$ cat src/rtl/datapath_ctrl.sv
// Issue controller for a two-instruction RV32 subset (LUI, ADD).
// Accepts one instruction, sequences it through DEC/ALU/WR and drives the datapath controls.
module datapath_ctrl #(
    parameter int LENGTH   = 32,
    parameter int NREGS    = 32,
    parameter int SEL_BITS = $clog2(NREGS)
) (
    input  logic                clk,
    input  logic                reset,
    input  logic                instr_valid,
    input  logic [31:0]         instr,
    output logic                instr_ready,
    output logic [SEL_BITS-1:0] addr_a,
    output logic [SEL_BITS-1:0] addr_b,
    output logic [SEL_BITS-1:0] addr_d,
    output logic                wr_regfile,
    output logic [LENGTH-1:0]   imm,
    output logic                f,
    output logic                busy,
    output logic                illegal,
    output logic [15:0]         retired
);

    localparam logic [1:0] IDLE = 2'd0;
    localparam logic [1:0] DEC  = 2'd1;
    localparam logic [1:0] ALU  = 2'd2;
    localparam logic [1:0] WR   = 2'd3;

    localparam logic [6:0] OP_LUI = 7'b0110111;
    localparam logic [6:0] OP_REG = 7'b0110011;

    logic [1:0]          state_q, state_d;
    logic [SEL_BITS-1:0] addr_a_q, addr_a_d;
    logic [SEL_BITS-1:0] addr_b_q, addr_b_d;
    logic [SEL_BITS-1:0] addr_d_q, addr_d_d;
    logic [LENGTH-1:0]   imm_q, imm_d;
    logic                f_q, f_d;
    logic                illegal_q, illegal_d;
    logic [15:0]         retired_q, retired_d;

    logic [6:0] opcode;
    logic [2:0] funct3;
    logic [6:0] funct7;
    logic       is_lui;
    logic       is_add;
    logic       handshake;
    logic       accept;
    logic       reject;

    assign opcode = instr[6:0];
    assign funct3 = instr[14:12];
    assign funct7 = instr[31:25];
    assign is_lui = (opcode == OP_LUI);
    assign is_add = (opcode == OP_REG) && (funct3 == 3'b000) && (funct7 == 7'b0000000);

    // Ready is gated by reset so no handshake can be seen while the block is held in reset.
    assign instr_ready = !reset && ((state_q == IDLE) || (state_q == WR));
    assign handshake   = instr_valid && instr_ready;
    assign accept      = handshake && (is_lui || is_add);
    assign reject      = handshake && !(is_lui || is_add);

    always_comb begin
        state_d = state_q;
        case (state_q)
            IDLE:    state_d = accept ? DEC : IDLE;
            DEC:     state_d = ALU;
            ALU:     state_d = WR;
            WR:      state_d = accept ? DEC : IDLE;
            default: state_d = IDLE;
        endcase
    end

    // Datapath controls only change on a legal acceptance; illegal words leave them untouched.
    always_comb begin
        addr_a_d = addr_a_q;
        addr_b_d = addr_b_q;
        addr_d_d = addr_d_q;
        imm_d    = imm_q;
        f_d      = f_q;
        if (accept) begin
            addr_d_d = SEL_BITS'(instr[11:7]);
            if (is_lui) begin
                addr_a_d = '0;
                addr_b_d = '0;
                imm_d    = LENGTH'({instr[31:12], 12'b0});
                f_d      = 1'b1;
            end else begin
                addr_a_d = SEL_BITS'(instr[19:15]);
                addr_b_d = SEL_BITS'(instr[24:20]);
                imm_d    = '0;
                f_d      = 1'b0;
            end
        end
    end

    always_comb begin
        illegal_d = reject;
        retired_d = (state_q == WR) ? retired_q + 16'd1 : retired_q;
    end

    always_ff @(posedge clk or posedge reset) begin
        if (reset) begin
            state_q   <= IDLE;
            addr_a_q  <= '0;
            addr_b_q  <= '0;
            addr_d_q  <= '0;
            imm_q     <= '0;
            f_q       <= 1'b0;
            illegal_q <= 1'b0;
            retired_q <= '0;
        end else begin
            state_q   <= state_d;
            addr_a_q  <= addr_a_d;
            addr_b_q  <= addr_b_d;
            addr_d_q  <= addr_d_d;
            imm_q     <= imm_d;
            f_q       <= f_d;
            illegal_q <= illegal_d;
            retired_q <= retired_d;
        end
    end

    // Write enable decodes straight from state so an async reset drops it at once.
    assign wr_regfile = (state_q == WR);
    assign busy       = (state_q != IDLE);
    assign addr_a     = addr_a_q;
    assign addr_b     = addr_b_q;
    assign addr_d     = addr_d_q;
    assign imm        = imm_q;
    assign f          = f_q;
    assign illegal    = illegal_q;
    assign retired    = retired_q;

endmodule

$ cat config.mk
export PLATFORM = ihp-sg13g2
export DESIGN_NAME = datapath_ctrl
export DESIGN_NICKNAME = d
export VERILOG_FILES = /design/src/rtl/datapath_ctrl.sv
export SDC_FILE = /design/constraint.sdc
export NUM_CORES = 1
export LEC_CHECK = 0
export BUFFER_PORTS_ARGS = -buffer_cell sg13g2_buf_2
export CORE_MARGIN = 25
export CORE_UTILIZATION = 50
export DETAILED_ROUTE_END_ITERATION = 10
export PLACE_DENSITY = 0.79
export SETUP_SLACK_MARGIN = 0.05
export SYNTH_ARGS = -nofsm -noshare
export SYNTH_HDL_FRONTEND = slang
export SYNTH_SLANG_ARGS = --single-unit
$ cat constraint.sdc
create_clock -name clk -period 3.5 [get_ports clk]
set_input_delay 0.35 -clock clk [delete_from_list [all_inputs] [get_ports clk]]
set_output_delay 0.35 -clock clk [all_outputs]
set_load 0.005 [all_outputs]
==> flow_metrics.py, run 1 <==
metrics = {
    "clocking": {
        "cts_buffers": 9,
        "cts_resized": 0,
        "clock_sink_count": 55,
        "cts_setup_buffers": 0,
        "clk_path_buf_depth": 2,
        "cts_hold_buf": 0,
        "cts_htree_levels": 3,
        "clkLatencyLatePin_ns": 0.23,
        "cts_tree": "built",
        "root_buffer": "buf_4",
        "clk_pin_slew_ns": 0.05,
    },
    "route": {
        "drt-wirelength-per-cell_microns": 29.0,
        "first_iter_violations": 86,
        "drt_wl_total_microns": 9350,
        "viasPerCell": 5.36,
        "vias": 1725,
        "drc": 0,
        "final_antenna_net_count": 0,
        "first_pass_iters": 4,
    },
    "outcome": {
        "status": "finished, final reports clean",
    },
    "synthesis": {
        "synthTopCellsByArea": "dfrbpq_1 (62%), a21o_1 (9.4%), and2_1 (4.4%)",
        "yosys.area_share.simple_pct": 14.2,
        "avgSynthCellArea_sq_um": 20.4,
        "synth_seq_cells": 55,
        "synth_xor_area_share_pct": 5.70,
        "synth_top_area_share_pct": 62.2,
        "ys_types": 27,
        "synthesis.instances": 212,
        "synth_comb_area_leader": "simple AND/OR/NAND/NOR gates",
        "synth-compound-area-share_pct": 9.80,
        "synth_mux_area_share_pct": 2.09,
        "synth-seq-area-share_pct": 62.2,
        "synth_top_area_cell": "dfrbpq_1",
        "ys.warnings.count": 1,
        "synthesis.area_sq_um": 4330,
    },
    "floorplan": {
        "die_area_sq_um": 20500,
        "die_width_microns": 143,
        "taps": 0,
        "start_util_pct": 51.8,
        "core_sq_um": 8360,
        "ioPinCount": 103,
        "die_h_microns": 143,
        "num_rows": 24,
    },
    "global_route": {
        "grt_max_degree": 9,
        "grt_overflow": 0,
        "grt_antenna_before_repair": 0,
        "grt_pass1_vias": 1972,
        "grt_util_all_layers_pct": 6.51,
        "grt_pass1_wl_microns": 14100,
    },
    "place": {
        "place_inst": 312,
        "place_congestion": 0.561,
        "place_ws_ns": 1.79,
        "hpwl_microns": 7780,
        "io_buffers": 90,
    },
    "sta": {
        "period_share_pct": 43.1,
        "maxSlewViolCount": 0,
        "fmax_mhz": 662,
        "fin_tns_setup_ns": 0,
        "period_minus_slack_ns": 1.51,
        "tightest_slew_ns": 0.553,
        "rsz0062_at_grt": "false",
        "clock_skew_ns": 0.00275,
        "fin_ws_ns": 1.99,
        "drv_fanout": 0,
        "finalSetupViolations": 0,
        "relSlewSlack_pct": 77.9,
        "final_hold_viol_count": 0,
    },
    "finish": {
        "antenna_cells": 0,
        "ff_latch_area_sq_um": 2690,
        "fin_cells": 322,
        "layout_commonest_cell": "buf_2",
        "fin_util_pct": 63.9,
        "area_growth_pct": 23.4,
        "multiInputGateArea_sq_um": 1380,
        "fin_nets": 358,
        "fill_cells": 440,
        "drive_above_1_share_pct": 31.4,
        "final_cell_mix": "buf_2 (90), dfrbpq_1 (55), a21o_1 (32)",
    },
    "power_and_ir_drop": {
        "leakage_nw": 214,
        "powerDensity_nw_per_um2": 249,
        "total_power_w": 0.00133,
        "ir_drop_mv": 2.90,
    },
    "setup_path": {
        "cp_data_arrival_time_ns": 1.62,
        "rr_startpoint": "state_q[0]$_DFF_PP0_",
        "cp-startpoint": "state_q[0]$_DFF_PP0_",
        "cp_max_fo": 8,
        "worstPathRequired_ns": 3.61,
        "criticalPathCategory": "reg -> reg",
        "crit_path_start_kind": "flop",
        "critPathCaptureType": "flop",
    },
    "flow_run": {
        "cap_violations": 0,
    },
    "worst_hold_path": {
        "hold_path.startpoint": "retired[15]$_DFFE_PP0P_",
        "hp-class": "reg -> reg",
    },
}
[path summary, 6_finish.rpt]
| path | to | slack (ns) | cells after the start |
|---|---|---|---|
| max reg2reg | addr_d[2]$_DFFE_PP0P_ | 1.99 | 6 |
| min reg2reg | retired[15]$_DFFE_PP0P_ | 0.29 | 1 |
| max | addr_d[2]$_DFFE_PP0P_ | 1.99 | 6 |
| max in group asynchronous | imm[23]$_DFFE_PP0P_ | 2.37 | 5 |
| min | retired[15]$_DFFE_PP0P_ | 0.29 | 1 |
| min in group asynchronous | illegal$_DFF_PP0_ | 0.37 | 2 |
[kinds of logic after synthesis]
| kind of cell | Yosys count |
|---|---|
| flip-flops | 55 |
| AND/OR/NAND/NOR | 63 |
| other | 1 |
| multiplexers | 5 |
| buffers and inverters | 37 |
| AO/OA/AOI/OAI | 34 |
| XOR/XNOR | 17 |
[cell type report]
class,instances,share of cell area [%]
clock buffer,9,2.44
clock inverter,1,0.102
inverter,16,1.63
multi-input combinational,119,25.8
sequential,55,50.4
tie,12,1.63
timing repair buffer,110,18.0
[per-layer routing]
layer   global-route usage, %  wire [microns]  vias to the layer above
Metal1                      -               -                      953
Metal2                   16.6            5150                      762
Metal3                   10.2            4160                       10
Metal4                      0              40                        0
Metal5                      0               0                        -
[critical path, cell delays in order, from the launching register on]
cell      delay [ns]
dfrbpq_1        0.23
xor2_1          0.24
or4_1           0.19
a21o_1          0.13
buf_1           0.18
buf_1           0.22
mux2_1          0.20
[sequential cells by signal (all words and copies together) (netlist names)]
signal   cells
illegal      1
f            1
addr_d       5
state_q      2
imm         20
addr_a       5
retired     16
addr_b       5
[through the flow]
stage,hold slack (ns),instance area (sq um)
after global routing,0.285,5340
after floorplan,0.268,4410
after global placement,0.273,5210
after detailed placement,0.279,5210
after CTS,0.292,5340
final,0.293,5340
[Yosys cell counts, drive strengths merged]
master	n
a21o	32
a21oi	1
and2	21
and3	1
and4	1
buf	21
dfrbpq	55
inv	16
mux2	5
nand2	5
nand2b	1
nand3	4
nand3b	1
nand4	5
nor2	4
nor3	3
nor4	13
o21ai	1
or2	3
or4	1
tielo	1
xnor2	13
xor2	4
[where the power goes]
part | switching (W) | total (W) | internal [W]
Sequential | 0.0000329 | 0.000967 | 0.000934
Clock | 0.000124 | 0.000220 | 0.0000957
Combinational | 0.0000674 | 0.000145 | 0.0000778
Total | 0.000224 | 0.00133 | 0.00111
Note: power is estimated with default switching activity, not from simulation.
==> run 2: changes to the inputs <==
--- a/config.mk
+++ b/config.mk
@@ -5,11 +5,12 @@
 export SDC_FILE = /design/constraint.sdc
 export NUM_CORES = 1
 export LEC_CHECK = 0
+export ABC_AREA = 1
 export BUFFER_PORTS_ARGS = -buffer_cell sg13g2_buf_2
 export CORE_MARGIN = 25
 export CORE_UTILIZATION = 50
 export DETAILED_ROUTE_END_ITERATION = 10
-export PLACE_DENSITY = 0.79
+export PLACE_DENSITY = 0.78
 export SETUP_SLACK_MARGIN = 0.05
 export SYNTH_ARGS = -nofsm -noshare
 export SYNTH_HDL_FRONTEND = slang
==> constraint.sdc (replaced) <==
create_clock -name clk -period 1.49 [get_ports clk]
set_input_delay 0.149 -clock clk [delete_from_list [all_inputs] [get_ports clk]]
set_output_delay 0.149 -clock clk [all_outputs]
set_load 0.005 [all_outputs]
==> flow_metrics.py, run 2 <==
metrics = {
    "setup_path": {
        "cp_cell_sequence": "xor2_1 -> nor2_2 -> nand2_2 -> inv_4 -> buf_1 -> buf_1 -> nand4_1 -> nand2_1",
        "reg2reg_slack_ns": 0.26,
        "worstPathRequired_ns": 1.60,
        "cpMostUsedCell": "buf_1",
        "critPathBufInv": 3,
        "cp_max_fo": 8,
        "crit_slowest_cell": "dfrbpq_1",
        "cp_data_arrival_time_ns": 1.34,
        "critPathCaptureType": "flop",
        "crit_path_start_kind": "flop",
        "criticalPathCategory": "reg -> reg",
        "critPathTopFamily": "simple AND/OR/NAND/NOR gates",
        "slowest_delay_ns": 0.22,
    },
    "clocking": {
        "cts_resized": 0,
        "cts_hold_buf": 0,
        "cts_setup_buffers": 0,
        "clk_path_buf_depth": 2,
        "cts_tree": "built",
        "clkLatencyLatePin_ns": 0.23,
        "cts_buffers": 9,
        "root_buffer": "buf_4",
        "clock_sink_count": 55,
        "cts_htree_levels": 3,
        "clk_pin_slew_ns": 0.05,
    },
    "synthesis": {
        "synth-compound-area-share_pct": 1.38,
        "synth_top_area_cell": "dfrbpq_1",
        "synthTopCellsByCount": "nand2_1 (86), dfrbpq_1 (55), nand3_1 (23)",
        "synthesis.area_sq_um": 4590,
        "synthTopCellsByArea": "dfrbpq_1 (59%), nand2_1 (14%), nand3_1 (4.5%)",
        "avgSynthCellArea_sq_um": 16.4,
        "synthesis.instances": 279,
        "synth_mux_area_share_pct": 0,
        "yosys.area_share.simple_pct": 29.9,
        "synth-seq-area-share_pct": 58.7,
        "synth_top_area_share_pct": 58.7,
        "synth-main-ff-cell": "dfrbpq_1",
        "synth_xor_area_share_pct": 3.48,
        "synth_seq_cells": 55,
        "ys.warnings.count": 1,
        "ys_types": 19,
        "synth_most_common_cell": "nand2_1",
        "synth_comb_area_leader": "simple AND/OR/NAND/NOR gates",
    },
    "finish": {
        "layout_commonest_cell": "buf_2",
        "largest_reg_flops": 20,
        "fin_nets": 431,
        "drive_above_1_share_pct": 27.1,
        "area_growth_pct": 22.7,
        "final_cell_mix": "buf_2 (91), nand2_1 (86), dfrbpq_1 (55)",
        "antenna_cells": 0,
    },
    "floorplan": {
        "num_rows": 24,
        "die_h_microns": 146,
        "start_util_pct": 53.2,
        "die_area_sq_um": 21300,
        "die_width_microns": 146,
        "ioPinCount": 103,
        "taps": 0,
        "core_sq_um": 8620,
    },
    "power_and_ir_drop": {
        "powerDensity_nw_per_um2": 576,
        "leakage_nw": 211,
        "total_power_w": 0.00324,
        "ir_drop_mv": 5.24,
    },
    "route": {
        "drc": 0,
        "viasPerCell": 5.39,
        "first_iter_violations": 135,
        "drt-wirelength-per-cell_microns": 25.5,
        "final_antenna_net_count": 0,
        "first_pass_iters": 4,
        "vias": 2128,
        "drt_wl_total_microns": 10100,
    },
    "global_route": {
        "grt_pass1_vias": 2269,
        "grt_util_all_layers_pct": 6.44,
        "grt_pass1_wl_microns": 15200,
        "grt_max_degree": 9,
        "grt_antenna_before_repair": 0,
        "grt_overflow": 0,
    },
    "sta": {
        "fin_tns_setup_ns": 0,
        "period_minus_slack_ns": 1.23,
        "tightest_slew_ns": 0.264,
        "rsz0062_at_grt": "false",
        "finalSetupViolations": 0,
        "fmax_mhz": 813,
        "drv_fanout": 0,
        "maxSlewViolCount": 0,
        "relSlewSlack_pct": 89.5,
        "period_share_pct": 82.6,
        "whs_ns": 0.0879,
        "clock_skew_ns": 0.00434,
        "final_hold_viol_count": 0,
    },
    "flow_run": {
        "cap_violations": 0,
    },
    "place": {
        "place_congestion": 0.547,
        "hpwl_microns": 8400,
        "io_buffers": 90,
    },
    "worst_hold_path": {
        "hp-class": "in -> reg",
    },
    "outcome": {
        "status": "finished, final reports clean",
    },
}
## run 2: cell types whose count changed after synthesis, sizes merged, moves of 12 or more
cell and delta:
nand4 +12, a21o -32, nand3 +19, nand2 +84, nor2b +18, and2 -21
nor4 -13
## run 2: stage by stage
step	utilization (%)	instances	cell area (sq um)	setup WS [ns]
2_1_floorplan	-	290	4670	0.170
3_3_place_gp	63.7	385	5490	0.269
3_5_place_dp	63.7	385	5490	0.166
4_1_cts	65.3	395	5630	0.255
5_1_grt	65.3	395	5630	0.157
6_report	65.3	395	5630	0.260
## run 2: worst paths after layout
kind                                      endpoint  depth (start not counted)                    start
setup reg to reg             addr_b[3]$_DFFE_PP0P_                          8     state_q[0]$_DFF_PP0_
max in group asynchronous      imm[26]$_DFFE_PP0P_                          4                    reset
setup / recovery             addr_b[3]$_DFFE_PP0P_                          8     state_q[0]$_DFF_PP0_
hold / removal                 imm[14]$_DFFE_PP0P_                          3                instr[14]
hold reg to reg            retired[15]$_DFFE_PP0P_                          1  retired[15]$_DFFE_PP0P_
min in group asynchronous    addr_a[2]$_DFFE_PP0P_                          2                    reset
## run 2: cell type report
| type | count | area (sq um) |
|---|---|---|
| inverters | 15 | 87.1 |
| multi-input cells | 184 | 1590 |
| repair buffers | 119 | 1030 |
| fillers | 464 | 2990 |
| clock buffers | 9 | 131 |
| flip-flops and latches | 55 | 2690 |
| clock inverters | 1 | 5.44 |
| tie cells | 12 | 87.1 |
## run 2: cells by family (layout without fill, tap and decap cells)
| kind of cell | after synthesis | count (layout) |
|---|---|---|
| other cells | 1 | 12 |
| simple gates | 166 | 166 |
| buf+inv | 39 | 144 |
| xor+xnor | 11 | 11 |
| flops | 55 | 55 |
| compound gates | 7 | 7 |
## run 2: metal layers
metal | up-vias | routed length (microns) | global-route usage [%]
Metal5 | - | 3 | 0
Metal2 | 932 | 5310 | 16.4
Metal1 | 1142 | - | -
Metal4 | 2 | 329 | 0
Metal3 | 52 | 4430 | 10.1
## run 2: power by group
| group | internal, W | switching, W | total (W) |
|---|---|---|---|
| Clock | 0.000225 | 0.000294 | 0.000519 |
| Sequential | 0.00221 | 0.0000745 | 0.00228 |
| Combinational | 0.000208 | 0.000230 | 0.000438 |
| Total | 0.00264 | 0.000599 | 0.00324 |
## run 2: tightest hold or removal path, stage by stage
cell	delay, ns
buf_2	0.06
nand3_1	0.04
nand2_1	0.04
==> run 3: changes to the inputs <==
==> constraint.sdc (replaced) <==
create_clock -name clk -period 1.3 [get_ports clk]
set_input_delay 0.13 -clock clk [delete_from_list [all_inputs] [get_ports clk]]
set_output_delay 0.13 -clock clk [all_outputs]
set_load 0.005 [all_outputs]
==> flow_metrics.py, run 3 (synthesis gave the netlist of run 2 again) <==
metrics = {
    "setup_path": {
        "slowest_delay_ns": 0.23,
        "cp_cell_sequence": "nand2_2 -> nor2_1 -> nand2_2 -> nor2_2 -> nand2_1 -> nor2_1 -> xor2_1",
        "criticalPathCategory": "reg -> reg",
        "cp_max_fo": 6,
        "worstPathRequired_ns": 1.41,
        "reg2regPathDepth": 7,
        "crit_path_start_kind": "flop",
        "critPathCaptureType": "flop",
        "crit_slowest_cell": "dfrbpq_1",
        "cp_data_arrival_time_ns": 1.20,
    },
    "floorplan": {
        "die_width_microns": 146,
        "ioPinCount": 103,
        "taps": 0,
        "die_h_microns": 146,
        "num_rows": 24,
        "start_util_pct": 53.2,
        "die_area_sq_um": 21300,
        "core_sq_um": 8620,
    },
    "global_route": {
        "grt_max_degree": 9,
        "grt_antenna_before_repair": 0,
        "grt_util_all_layers_pct": 6.68,
        "grt_overflow": 0,
        "grt_pass1_vias": 2320,
        "grt_pass1_wl_microns": 15700,
    },
    "finish": {
        "final_cell_mix": "buf_2 (98), nand2_1 (86), dfrbpq_1 (55)",
        "fill_cells": 445,
        "layout_commonest_cell": "buf_2",
        "antenna_cells": 0,
        "area_growth_pct": 24.6,
        "fin_nets": 437,
        "drive_above_1_share_pct": 29.7,
        "largest_reg_flops": 20,
    },
    "sta": {
        "tightest_slew_ns": 0.233,
        "maxSlewViolCount": 0,
        "fin_ws_ns": 0.203,
        "period_share_pct": 84.4,
        "final_hold_viol_count": 0,
        "fmax_mhz": 912,
        "fin_tns_setup_ns": 0,
        "finalSetupViolations": 0,
        "whs_ns": 0.0705,
        "relSlewSlack_pct": 90.7,
        "period_minus_slack_ns": 1.10,
        "clock_skew_ns": 0.00467,
        "drv_fanout": 0,
        "rsz0062_at_grt": "false",
    },
    "route": {
        "vias": 2149,
        "first_iter_violations": 128,
        "viasPerCell": 5.36,
        "wl_metal4_microns": 93,
        "drc": 0,
        "drt-wirelength-per-cell_microns": 25.1,
        "first_pass_iters": 4,
        "drt_wl_total_microns": 10100,
        "dr_wl_metal3_microns": 4710,
        "wl_metal2_microns": 5260,
        "final_antenna_net_count": 0,
    },
    "clocking": {
        "clock_sink_count": 55,
        "cts_hold_buf": 0,
        "clkLatencyLatePin_ns": 0.23,
        "clk_pin_slew_ns": 0.05,
        "root_buffer": "buf_4",
        "cts_htree_levels": 3,
        "cts_tree": "built",
        "clk_path_buf_depth": 2,
        "cts_buffers": 9,
    },
    "place": {
        "place_congestion": 0.543,
        "io_buffers": 90,
        "hpwl_microns": 8440,
        "place_ws_ns": 0.118,
    },
    "power_and_ir_drop": {
        "leakage_nw": 209,
        "powerDensity_nw_per_um2": 653,
        "ir_drop_mv": 8.67,
    },
    "flow_run": {
        "cap_violations": 0,
    },
    "worst_hold_path": {
        "hold_depth": 3,
        "hp-class": "in -> reg",
    },
    "outcome": {
        "status": "finished, final reports clean",
    },
}
-- run 3: changes by cell type in the layout (fill, tap and decap cells not counted) --
cell,change
buf_4,+4
inv_2,+1
buf_1,-5
inv_1,-1
buf_2,+7
-- run 3: worst paths after layout --
| kind | end | start | slack (ns) |
|---|---|---|---|
| worst min register to register | imm[18]$_DFFE_PP0P_ | imm[18]$_DFFE_PP0P_ | 0.29 |
| worst min-delay path | imm[27]$_DFFE_PP0P_ | instr[27] | 0.07 |
| min in group asynchronous | state_q[1]$_DFF_PP0_ | reset | 0.18 |
| worst max-delay path | retired[13]$_DFFE_PP0P_ | state_q[0]$_DFF_PP0_ | 0.20 |
| max in group asynchronous | retired[13]$_DFFE_PP0P_ | reset | 0.70 |
| worst max register to register | retired[13]$_DFFE_PP0P_ | state_q[0]$_DFF_PP0_ | 0.20 |
-- run 3: timing repair --
action,4_1_cts,5_1_grt
setup buffers,0,1
endpoints found under the setup margin,0,35
resized for setup,0,4
hold endpoints to repair,0,0
-- run 3: metrics by stage --
| step | power [W] | cells | utilization (%) | cell area, sq um |
|---|---|---|---|---|
| 4_1_cts | 0.00375 | 400 | 66.0 | 5690 |
| 5_1_grt | 0.00390 | 401 | 66.3 | 5720 |
| 6_report | 0.00373 | 401 | 66.3 | 5720 |
| 2_1_floorplan | 0.00289 | 290 | - | 4670 |
| 3_3_place_gp | 0.00315 | 390 | 64.5 | 5560 |
| 3_5_place_dp | 0.00317 | 390 | 64.5 | 5560 |
-- run 3: final cells by class --
type,count,area [sq um],share of cell area [%]
clock buffer,9,131,2.29
clock inverter,1,5.44,0.0952
sequential,55,2690,47.1
tie,12,87.1,1.52
timing repair buffer,125,1110,19.5
inverter,15,88.9,1.56
multi-input combinational,184,1590,27.9
-- run 3: routing by layer --
| layer | global-route usage (%) | share of wire (%) |
|---|---|---|
| Metal3 | 10.8 | 47 |
| Metal2 | 16.6 | 52 |
| Metal5 | 0 | 0 |
| Metal4 | 0 | 0.92 |
-- run 3: critical path, delay by kind of cell, from the launching register on --
| kind | cells | cell delay, ns |
|---|---|---|
| simple gates | 6 | 0.62 |
| xor+xnor | 1 | 0.12 |
| flops | 1 | 0.23 |
-- run 3: report_power, final --
group | switching, W | internal [W]
clock network | 0.000339 | 0.000258
registers | 0.0000846 | 0.00253
logic | 0.000267 | 0.000251
